<file path="src/rtl/mdio_pkg.sv">
// rtl/mdio_pkg.sv - shared types and constants for the Clause 22 MDIO responder
package mdio_pkg;

    typedef enum logic [3:0] {
        S_IDLE,
        S_ST,
        S_OP,
        S_PHYAD,
        S_REGAD,
        S_TA,
        S_WDATA,
        S_RDATA,
        S_DRAIN
    } state_t;

    localparam logic [1:0]  OP_READ  = 2'b10;
    localparam logic [1:0]  OP_WRITE = 2'b01;

    localparam logic [15:0] REG0_RST = 16'h1140;
    localparam logic [15:0] REG1_RST = 16'h796D;

    // Running count of post-preamble bits consumed once the last bit of each field is sampled
    localparam logic [5:0]  BIT_OP_END    = 6'd4;
    localparam logic [5:0]  BIT_PHY_END   = 6'd9;
    localparam logic [5:0]  BIT_REG_END   = 6'd14;
    localparam logic [5:0]  BIT_TA1       = 6'd15;
    localparam logic [5:0]  BIT_FRAME_END = 6'd32;

endpackage

</file>
<file path="src/rtl/mdc_edge_detect.sv">
// rtl/mdc_edge_detect.sv - MDC/MDIO synchronisers and registered MDC rise pulse
// o_mdio is aligned with o_rise: it is the MDIO level present at the same pin time as the MDC rise.
module mdc_edge_detect (
    input  logic i_clk,
    input  logic i_rst_n,
    input  logic i_mdc,
    input  logic i_mdio,
    output logic o_rise,
    output logic o_mdio
);

    logic r_mdc_s1;
    logic r_mdc_s2;
    logic r_mdc_s3;
    logic r_mdio_s1;
    logic r_mdio_s2;

    always_ff @(posedge i_clk or negedge i_rst_n) begin
        if (!i_rst_n) begin
            r_mdc_s1  <= 1'b0;
            r_mdc_s2  <= 1'b0;
            r_mdc_s3  <= 1'b0;
            r_mdio_s1 <= 1'b0;
            r_mdio_s2 <= 1'b0;
            o_rise    <= 1'b0;
            o_mdio    <= 1'b0;
        end else begin
            r_mdc_s1  <= i_mdc;
            r_mdc_s2  <= r_mdc_s1;
            r_mdc_s3  <= r_mdc_s2;
            r_mdio_s1 <= i_mdio;
            r_mdio_s2 <= r_mdio_s1;
            o_rise    <= r_mdc_s2 & ~r_mdc_s3;
            o_mdio    <= r_mdio_s2;
        end
    end

endmodule

</file>
<file path="src/rtl/mdio_responder.sv">
// rtl/mdio_responder.sv - Clause 22 MDIO responder with a 32 x 16 register bank
// Optional MDIO_RESPONDER_PREAMBLE_SUPPRESS_EN: one 1 bit suffices as preamble after a completed frame.
module mdio_responder
    import mdio_pkg::*;
#(
    parameter logic [4:0]  PHY_ADDR     = 5'd1,
    parameter logic [15:0] PHY_ID1      = 16'h0141,
    parameter logic [15:0] PHY_ID2      = 16'h0CC2,
    parameter int          PREAMBLE_MIN = 32
) (
    input  logic        clock,
    input  logic        reset,
    input  logic        mdc,
    input  logic        mdio_i,
    output logic        mdio_o,
    output logic        mdio_oe,
    output logic        wr_valid,
    output logic [4:0]  wr_addr,
    output logic [15:0] wr_data,
    output logic        rd_valid
);

    localparam int PRE_W = $clog2(PREAMBLE_MIN + 1);
    localparam logic [PRE_W-1:0] PRE_MIN = PRE_W'(PREAMBLE_MIN);
`ifdef MDIO_RESPONDER_PREAMBLE_SUPPRESS_EN
    localparam logic [PRE_W-1:0] PRE_AFTER_FRAME = PRE_W'(PREAMBLE_MIN - 1);
`else
    localparam logic [PRE_W-1:0] PRE_AFTER_FRAME = '0;
`endif

    logic        w_rise;
    logic        w_bit;
    logic [5:0]  w_cnt_nxt;
    logic [1:0]  w_op_nxt;
    logic [4:0]  w_phy_nxt;
    logic [4:0]  w_reg_nxt;
    logic [15:0] w_sh_nxt;

    state_t           r_state;
    logic [PRE_W-1:0] r_pre;
    logic [5:0]       r_cnt;
    logic [1:0]       r_op;
    logic [4:0]       r_phy;
    logic [4:0]       r_reg;
    logic             r_ta1;
    logic [15:0]      r_sh;
    logic [15:0]      r_bank [0:31];

    mdc_edge_detect u_edge (
        .i_clk   (clock),
        .i_rst_n (reset),
        .i_mdc   (mdc),
        .i_mdio  (mdio_i),
        .o_rise  (w_rise),
        .o_mdio  (w_bit)
    );

    assign w_cnt_nxt = r_cnt + 6'd1;
    assign w_op_nxt  = {r_op[0], w_bit};
    assign w_phy_nxt = {r_phy[3:0], w_bit};
    assign w_reg_nxt = {r_reg[3:0], w_bit};
    assign w_sh_nxt  = {r_sh[14:0], w_bit};

    always_ff @(posedge clock or negedge reset) begin
        if (!reset) begin
            r_state  <= S_IDLE;
            r_pre    <= '0;
            r_cnt    <= '0;
            r_op     <= '0;
            r_phy    <= '0;
            r_reg    <= '0;
            r_ta1    <= 1'b0;
            r_sh     <= '0;
            mdio_o   <= 1'b0;
            mdio_oe  <= 1'b0;
            wr_valid <= 1'b0;
            wr_addr  <= '0;
            wr_data  <= '0;
            rd_valid <= 1'b0;
            for (int i = 0; i < 32; i++) r_bank[i] <= 16'h0000;
            r_bank[0] <= REG0_RST;
            r_bank[1] <= REG1_RST;
            r_bank[2] <= PHY_ID1;
            r_bank[3] <= PHY_ID2;
        end else begin
            wr_valid <= 1'b0;
            rd_valid <= 1'b0;
            // Reset bit of the control register reads back as 0 once the write has landed
            if (wr_valid && wr_addr == 5'd0) r_bank[0][15] <= 1'b0;
            if (w_rise) begin
                if (r_state != S_IDLE) r_cnt <= w_cnt_nxt;
                case (r_state)
                    S_IDLE: begin
                        if (w_bit) begin
                            if (r_pre < PRE_MIN) r_pre <= r_pre + PRE_W'(1);
                        end else if (r_pre >= PRE_MIN) begin
                            r_state <= S_ST;
                            r_cnt   <= 6'd1;
                        end else begin
                            r_pre <= '0;
                        end
                    end
                    S_ST: begin
                        if (w_bit) begin
                            r_state <= S_OP;
                        end else begin
                            r_state <= S_IDLE;
                            r_pre   <= '0;
                        end
                    end
                    S_OP: begin
                        r_op <= w_op_nxt;
                        if (w_cnt_nxt == BIT_OP_END)
                            r_state <= (w_op_nxt == OP_READ || w_op_nxt == OP_WRITE) ? S_PHYAD : S_DRAIN;
                    end
                    S_PHYAD: begin
                        r_phy <= w_phy_nxt;
                        if (w_cnt_nxt == BIT_PHY_END)
                            r_state <= (w_phy_nxt == PHY_ADDR) ? S_REGAD : S_DRAIN;
                    end
                    S_REGAD: begin
                        r_reg <= w_reg_nxt;
                        if (w_cnt_nxt == BIT_REG_END) r_state <= S_TA;
                    end
                    S_TA: begin
                        if (w_cnt_nxt == BIT_TA1) begin
                            r_ta1 <= w_bit;
                            if (r_op == OP_READ) begin
                                mdio_oe  <= 1'b1;
                                mdio_o   <= 1'b0;
                                rd_valid <= 1'b1;
                                r_sh     <= r_bank[r_reg];
                            end
                        end else if (r_op == OP_READ) begin
                            mdio_o  <= r_sh[15];
                            r_sh    <= {r_sh[14:0], 1'b0};
                            r_state <= S_RDATA;
                        end else begin
                            r_state <= (r_ta1 && !w_bit) ? S_WDATA : S_DRAIN;
                        end
                    end
                    S_RDATA: begin
                        if (w_cnt_nxt == BIT_FRAME_END) begin
                            mdio_oe <= 1'b0;
                            mdio_o  <= 1'b0;
                            r_state <= S_IDLE;
                            r_pre   <= PRE_AFTER_FRAME;
                        end else begin
                            mdio_o <= r_sh[15];
                            r_sh   <= {r_sh[14:0], 1'b0};
                        end
                    end
                    S_WDATA: begin
                        r_sh <= w_sh_nxt;
                        if (w_cnt_nxt == BIT_FRAME_END) begin
                            wr_valid <= 1'b1;
                            wr_addr  <= r_reg;
                            wr_data  <= w_sh_nxt;
                            if (r_reg != 5'd2 && r_reg != 5'd3) r_bank[r_reg] <= w_sh_nxt;
                            r_state  <= S_IDLE;
                            r_pre    <= PRE_AFTER_FRAME;
                        end
                    end
                    S_DRAIN: begin
                        if (w_cnt_nxt == BIT_FRAME_END) begin
                            r_state <= S_IDLE;
                            r_pre   <= PRE_AFTER_FRAME;
                        end
                    end
                    default: begin
                        r_state <= S_IDLE;
                        r_pre   <= '0;
                    end
                endcase
            end
        end
    end

endmodule

</file>
<file path="config.mk">
export PLATFORM = asap7
export DESIGN_NAME = mdio_responder
export DESIGN_NICKNAME = d
export VERILOG_FILES = /design/src/rtl/mdio_pkg.sv /design/src/rtl/mdc_edge_detect.sv /design/src/rtl/mdio_responder.sv
export SDC_FILE = /design/constraint.sdc
export NUM_CORES = 1
export LEC_CHECK = 0
export BUFFER_PORTS_ARGS = -buffer_cell BUFx4_ASAP7_75t_R
export CORE_MARGIN = 1.2
export CORE_UTILIZATION = 60
export CORNER = WC
export CTS_CLUSTER_DIAMETER = 8
export DETAILED_ROUTE_END_ITERATION = 8
export PLACE_DENSITY = 0.88
export SYNTH_ARGS = -nofsm -noshare
export SYNTH_HDL_FRONTEND = slang
export SYNTH_HIERARCHICAL = 1
export SYNTH_MINIMUM_KEEP_SIZE = 0
export SYNTH_SLANG_ARGS = --single-unit
</file>
<file path="constraint.sdc">
# times in ps, capacitances in fF
create_clock -name clock -period 1130 [get_ports clock]
set_clock_uncertainty 20 [all_clocks]
set_input_delay 0 -clock clock [delete_from_list [all_inputs] [get_ports clock]]
set_output_delay 0 -clock clock [all_outputs]
set_load 1 [all_outputs]
</file>
==> results.txt, run 1 <==
#FFs+latches synth: 588
Cells traversed along the worst timing path: BUFx5, BUFx5, OR2x2, OAI21x1, AO32x1, OR5x1, OR4x1, OA211x2
R2R depth: 8
Synthesized area: 454.0 sq um
Slowest library cell on the worst path: DFFASRHQNx1
Arrival time worst endpoint: 945 ps
CTS tree: built
Worst setup SP type: flip-flop
IO buf count: 28
RSZ-0062 raised after global routing: false
Flop2flop setup slack: 283 ps
Fin. Hold Viols: 0
Core ar.: 748.1 sq um
Avg WL per Cell: 2.922 um
Area growth syn-to-layout: 7.370%
Avg Inst Size Synth: 0.1513 sq um
Hpwl dp: 7.054 mm
Fmax: 1181 MHz
Crit path required time: 1228 ps
Crit Path Max Fanout: 59
Global-route wire length before repair: 16.17 mm
Diodes inserted: 0
M3 usage in global routing: 29.31%
Max reg flops: 512
Via count: 31,416
Setup TNS: 0 ps
CP startpoint: r_reg[1]
Share of flip-flops with an asynchronous set or reset: 100.0%
# setup viols final: 0
Fin crit period: 846.9 ps
Final instance area: 487.5 sq um
Pleak: 5666 nW
Share of layout cells above drive strength 1: 24.19%
Adder-Cell Fraction of Synth Area: 0%
GR Layer Usage M4: 5.151%
H-tree depth: 2
Dominant cell type by area after synthesis: DFFASRHQNx1
Final WL: 10.90 mm
Post-Synthesis Cells: 3,001
Final Total Pwr: 0.7328 mW
Power per cell area: 1503 nW/um^2
Cts bufs inserted: 37
Post-synth top area share: 49.09%
CTS max path bufs: 3
GR M2 Demand/Resource: 33.55%
Simple-gate area share of the yosys netlist: 21.98%
TritonRoute pass-1 iters: 5
Ys Warns: 33
Rows: 101
Clk slew on worst S/H paths: 22 ps
Remaining DRCs: 0
Worst Max-Slew Pin Slew: 293.8 ps
Antenna viol nets, final: 0
FF-to-FF Start: r_reg[1]
Largest family of logic cells by synthesized area: simple AND/OR/NAND/NOR gates
Crit Path Class: flip-flop to flip-flop
Die height: 29.91 um
Placed standard-cell area: 469.0 sq um
Largest Register: r_bank
CTS hold repair buffers: 18
Outcome: finished, final reports clean
Die Span X: 29.91 um
Crit path top cell by count: BUFx5
Ys flop type: DFFASRHQNx1
Critical path endpoint category: flip-flop
1st-iter DRT viols: 979
Sequential area share after synthesis: 49.09%
Synth area leaders: DFFASRHQNx1 49%, AOI21x1 9.4%, NAND2x1 9.3%
Ports: 29
Clk root buf: BUFx8
Starting Density: 60.69%
Hold Path Class: primary input to flip-flop
R2r endpoint: r_sh[9]
Worst Setup EP: r_sh[9]
Compound-Gate Fraction of Synth Area: 21.30%
Number of max-cap violations: 0
Die area: 894.5 sq um
NumNets Final: 3,456
Yosys cell types: 40
Global routing's busiest layer: M2
Max VDD drop: 1.792 mV
Placer Congestion: 0.6079
Skew-Pair Late Insertion Delay: 139 ps
Slew HR: 8.201%
Top Registers: r_bank x512, r_sh x16, wr_data x16
Xor-xnor portion of the synthesized cell area: 0.03532%
Vias in the first global route: 27,164
Crit path largest cell delay: 134 ps
Fin crit share: 74.94%
Vias per inst: 8.423
Post-CTS setup buffers: 0
GRT Total Usage: 14.38%
Clk sinks: 588
Congestion Overflow GR: 0
Largest net degree at the start of global routing: 148
Final Max Slew Viols: 0
power breakdown:
group | internal [mW] | total, mW | switching (mW)
clock network | 0.190 | 0.373 | 0.182
registers | 0.266 | 0.273 | 0.00573
logic | 0.0260 | 0.0870 | 0.0567
worst min path at each step:
stage | startpoint | end | slack, ps | cells after the start
4_1_cts | mdc | u_edge/r_mdc_s1 | 6 | 7
3_5_place_dp | mdc | u_edge/r_mdc_s1 | -1 | 1
3_3_place_gp | mdc | u_edge/r_mdc_s1 | -1 | 1
6_report | mdio_i | u_edge/r_mdio_s1 | 16 | 7
5_1_grt | mdc | u_edge/r_mdc_s1 | 10 | 7
2_1_floorplan | reset | r_bank[449] | -63 | 0
cells in the final DEF (no fill, tap or decap), types with 10 or more instances in the layout:
master         n
AND2x4        24
OA211x2      123
NAND2x1      481
TIEHIx1      588
AOI21x1      366
AO33x2        35
DFFASRHQNx1  588
OR2x2         56
NOR2x1        27
AND4x1        17
AND3x1       148
OA21x2       163
AO32x1        42
BUFx16f       32
BUFx5         10
AO21x1        75
OR4x1         59
INVx1        163
AND2x2       239
BUFx2         62
OR3x1         13
OAI21x1       38
OR5x1         14
BUFx4         27
critical path: cells and delay by family, from the launching register on:
| family | cells | cell delay (ps) |
|---|---|---|
| compound gates | 3 | 120 |
| buf+inv | 2 | 248 |
| flops | 1 | 134 |
| simple gates | 3 | 229 |
through the flow:
step / utilization (%) / setup slack, ps / instances / hold WS, ps
2_1_floorplan: - / 595.9 / 3587 / -62.84
3_3_place_gp: 62.70 / 322.8 / 3646 / -1.478
3_5_place_dp: 62.70 / 329.2 / 3646 / -1.428
4_1_cts: 65.05 / 317.5 / 3728 / 6.413
5_1_grt: 65.17 / 268.2 / 3730 / 9.986
6_report: 65.17 / 283.1 / 3730 / 15.69
cell usage after synthesis (all sizes together) (3+ instances only):
library cell,number
OR3,13
AO32,42
OR4,59
DFFASRHQN,588
AO221,5
OR2,56
AOI21,366
INV,171
AO33,35
OR5,14
OAI21,38
AO21,75
AND5,3
NAND2,490
AND2,263
OA21,163
NOR2,28
OA211,123
BUF,287
AND3,150
OAI22,7
AND4,19
cell type report:
class | instances | area [sq um]
Multi-Input combinational cell | 1953 | 196.7
Clock inverter | 19 | 3.776
Sequential cell | 588 | 222.9
Clock buffer | 45 | 12.42
Timing Repair Buffer | 113 | 10.86
Tie cell | 588 | 25.72
Tap cell | 253 | 7.377
Inverter | 171 | 7.757
Fill cell | 3538 | 260.6
cells by family after synthesis:
group | Yosys count
other | 2
buffers and inverters | 458
xor gates and xnor gates | 1
DFF | 588
AOI/OAI and AO/OA | 856
and+or+nand+nor | 1096
routing by layer:
| layer | routed length, um | vias to the layer above |
|---|---|---|
| M6 | 22 | 0 |
| M5 | 319 | 18 |
| M1 | - | 10438 |
| M3 | 5369 | 3403 |
| M2 | 3014 | 17291 |
| M4 | 2173 | 266 |
| M7 | 0 | - |
No activity file was read; power rests on OpenSTA's default activity.
==> inputs of run 2 (changes only) <==
--- a/config.mk
+++ b/config.mk
@@ -7,11 +7,11 @@
 export LEC_CHECK = 0
 export BUFFER_PORTS_ARGS = -buffer_cell BUFx4_ASAP7_75t_R
 export CORE_MARGIN = 1.2
-export CORE_UTILIZATION = 60
+export CORE_UTILIZATION = 57
 export CORNER = WC
 export CTS_CLUSTER_DIAMETER = 8
 export DETAILED_ROUTE_END_ITERATION = 8
-export PLACE_DENSITY = 0.88
+export PLACE_DENSITY = 0.87
 export SYNTH_ARGS = -nofsm -noshare
 export SYNTH_HDL_FRONTEND = slang
 export SYNTH_HIERARCHICAL = 1
==> constraint.sdc (replaced) <==
# times in ps, capacitances in fF
create_clock -name clock -period 710 [get_ports clock]
set_clock_uncertainty 20 [all_clocks]
set_input_delay 0 -clock clock [delete_from_list [all_inputs] [get_ports clock]]
set_output_delay 0 -clock clock [all_outputs]
set_load 1 [all_outputs]
==> run 2 against run 1 <==
  * The run now ends with slew limit unresolved
  * Combinational power up 63%
  * Routed wire length rose by 0.74%
  * Critical path depth is 2 lower
  * First-iteration DRC count is 11% lower
  * Worst setup slack got worse by 260 ps
  * Die area up 4.8%
  * Flip-flop and latch count is the same
  * Design area grew 0.67%
  * Register-to-register slack lost 260 ps
  * Total power rose by 62%
  * Largest cell class unchanged
==> results.txt, run 2 (same netlist as run 1, synthesis figures left out) <==
Fmax: 1467 MHz
Final Total Pwr: 1.185 mW
Clk root buf: BUFx8
Ports: 29
Max reg flops: 512
Crit Path Max Fanout: 17
Seq. cell area: 222.9 sq um
Power per cell area: 2414 nW/um^2
Rows: 103
Clk slew on worst S/H paths: 22 ps
Remaining DRCs: 0
Congestion Overflow GR: 0
RSZ-0062 raised after global routing: false
1st-iter DRT viols: 876
Outcome: finished, violations left
Worst Max-Slew Pin Slew: 333.4 ps
Top Registers: r_bank x512, r_sh x16, wr_data x16
Crit path top cell by count: AOI21x1
Setup TNS: 0 ps
Hold Path Class: primary input to asynchronous set/reset pin
Fin. Hold Viols: 0
Avg WL per Cell: 2.906 um
Fin crit period: 681.9 ps
Die height: 30.62 um
Slowest library cell on the worst path: AND3x1
NumNets Final: 3,497
Critical path endpoint category: flip-flop
Number of max-cap violations: 0
Skew-Pair Late Insertion Delay: 143 ps
CTS hold repair buffers: 17
Crit Path Class: flip-flop to flip-flop
CTS tree: built
Area of the multi-input gates: 196.7 sq um
# setup viols final: 0
Antenna viol nets, final: 0
Hpwl dp: 7.264 mm
Fin crit share: 96.04%
TritonRoute pass-1 iters: 5
Area growth syn-to-layout: 8.089%
Routed length on M3: 5.401 mm
Cells traversed along the worst timing path: NOR2x1, AND5x2, NAND2x2, AOI21x1, AND3x1, AOI21x1
Final Max Slew Viols: 31
Final core utilization: 62.72%
Fillers: 3,758
Vias per inst: 8.411
Commonest non-fill, non-tap cells in the layout: 588 x DFFASRHQNx1, 588 x TIEHIx1, 481 x NAND2x1
Largest net degree at the start of global routing: 84
Max VDD drop: 1.555 mV
Routed length on M2: 3.042 mm
Crit path required time: 808 ps
Final WL: 10.98 mm
Failing checks: slew limit
Die Span X: 30.62 um
Clk sinks: 588
Starting Density: 58.03%
Placer Congestion: 0.6270
Vias in the first global route: 27,575
Post-CTS setup buffers: 0
GRT Total Usage: 13.92%
Share of layout cells above drive strength 1: 25.13%
Core ar.: 782.4 sq um
Arrival time worst endpoint: 780 ps
Crit path largest cell delay: 160 ps
Cts bufs inserted: 38
M4 wire length: 2.114 mm
Pleak: 5751 nW
Global-route wire length before repair: 16.38 mm
Via count: 31,784
CTS max path bufs: 3
H-tree depth: 2
Diodes inserted: 0
Largest Register: r_bank
Die area: 937.8 sq um
Slew HR: -4.173%
Worst setup SP type: flip-flop
Top sig layer: M6
IO buf count: 28
==> run 2: cell count changes in the layout (fill, tap and decap cells not counted), moves of 3 or more <==
| cell | change |
|---|---|
| BUFx2 | +32 |
| BUFx3 | +4 |
| BUFx5 | -4 |
| INVx5 | +3 |
| BUFx6f | +13 |
==> run 2: where the power goes <==
part           total [mW]  switching [mW]  internal [mW]
Combinational       0.142          0.0952         0.0425
Clock               0.614           0.293          0.321
Sequential          0.429         0.00492          0.423
==> run 2: per-layer routing <==
layer / vias up / global-route usage [%]
M7: - / 0
M6: 0 / 0.3492
M5: 36 / 3.109
M4: 314 / 4.786
M3: 3345 / 28.42
M2: 17566 / 32.03
M1: 10523 / -
==> run 2: metrics by stage <==
step	std cells	hold slack, ps	setup WS [ps]	area (sq um)
2_1_floorplan	3587	-62.84	175.9	479.7
3_3_place_gp	3694	-1.473	66.58	473.1
4_1_cts	3779	3.647	42.81	490.8
3_5_place_dp	3694	-1.379	52.54	473.1
6_report	3779	8.579	28.12	490.8
5_1_grt	3779	3.713	15.32	490.8
==> run 2: layout make-up <==
class	instances	share of cell area, %
flip-flops and latches	588	45.42
multi-input cells	1953	40.08
tie cells	588	5.241
repair buffers	153	2.828
clock buffers	50	2.706
inverters	171	1.581
well taps	258	1.533
clock inverters	18	0.6150
==> run 2: path summary, 6_finish.rpt <==
path                                   from          endpoint  slack [ps]  depth (start not counted)
min                                   reset        wr_data[6]           9                          6
min in group clock                      mdc   u_edge/r_mdc_s1          11                          7
max                                r_cnt[3]       r_bank[261]          28                          6
max reg2reg                        r_cnt[3]       r_bank[261]          28                          6
min reg2reg                u_edge/r_mdio_s1  u_edge/r_mdio_s2          45                          1
max in group asynchronous             reset           r_sh[6]         366                          8
==> run 2: critical path, delay by kind of cell, from the launching register on <==
kind            cells  cell delay, ps
compound gates      2             146
simple gates        4             364
flops               1             116
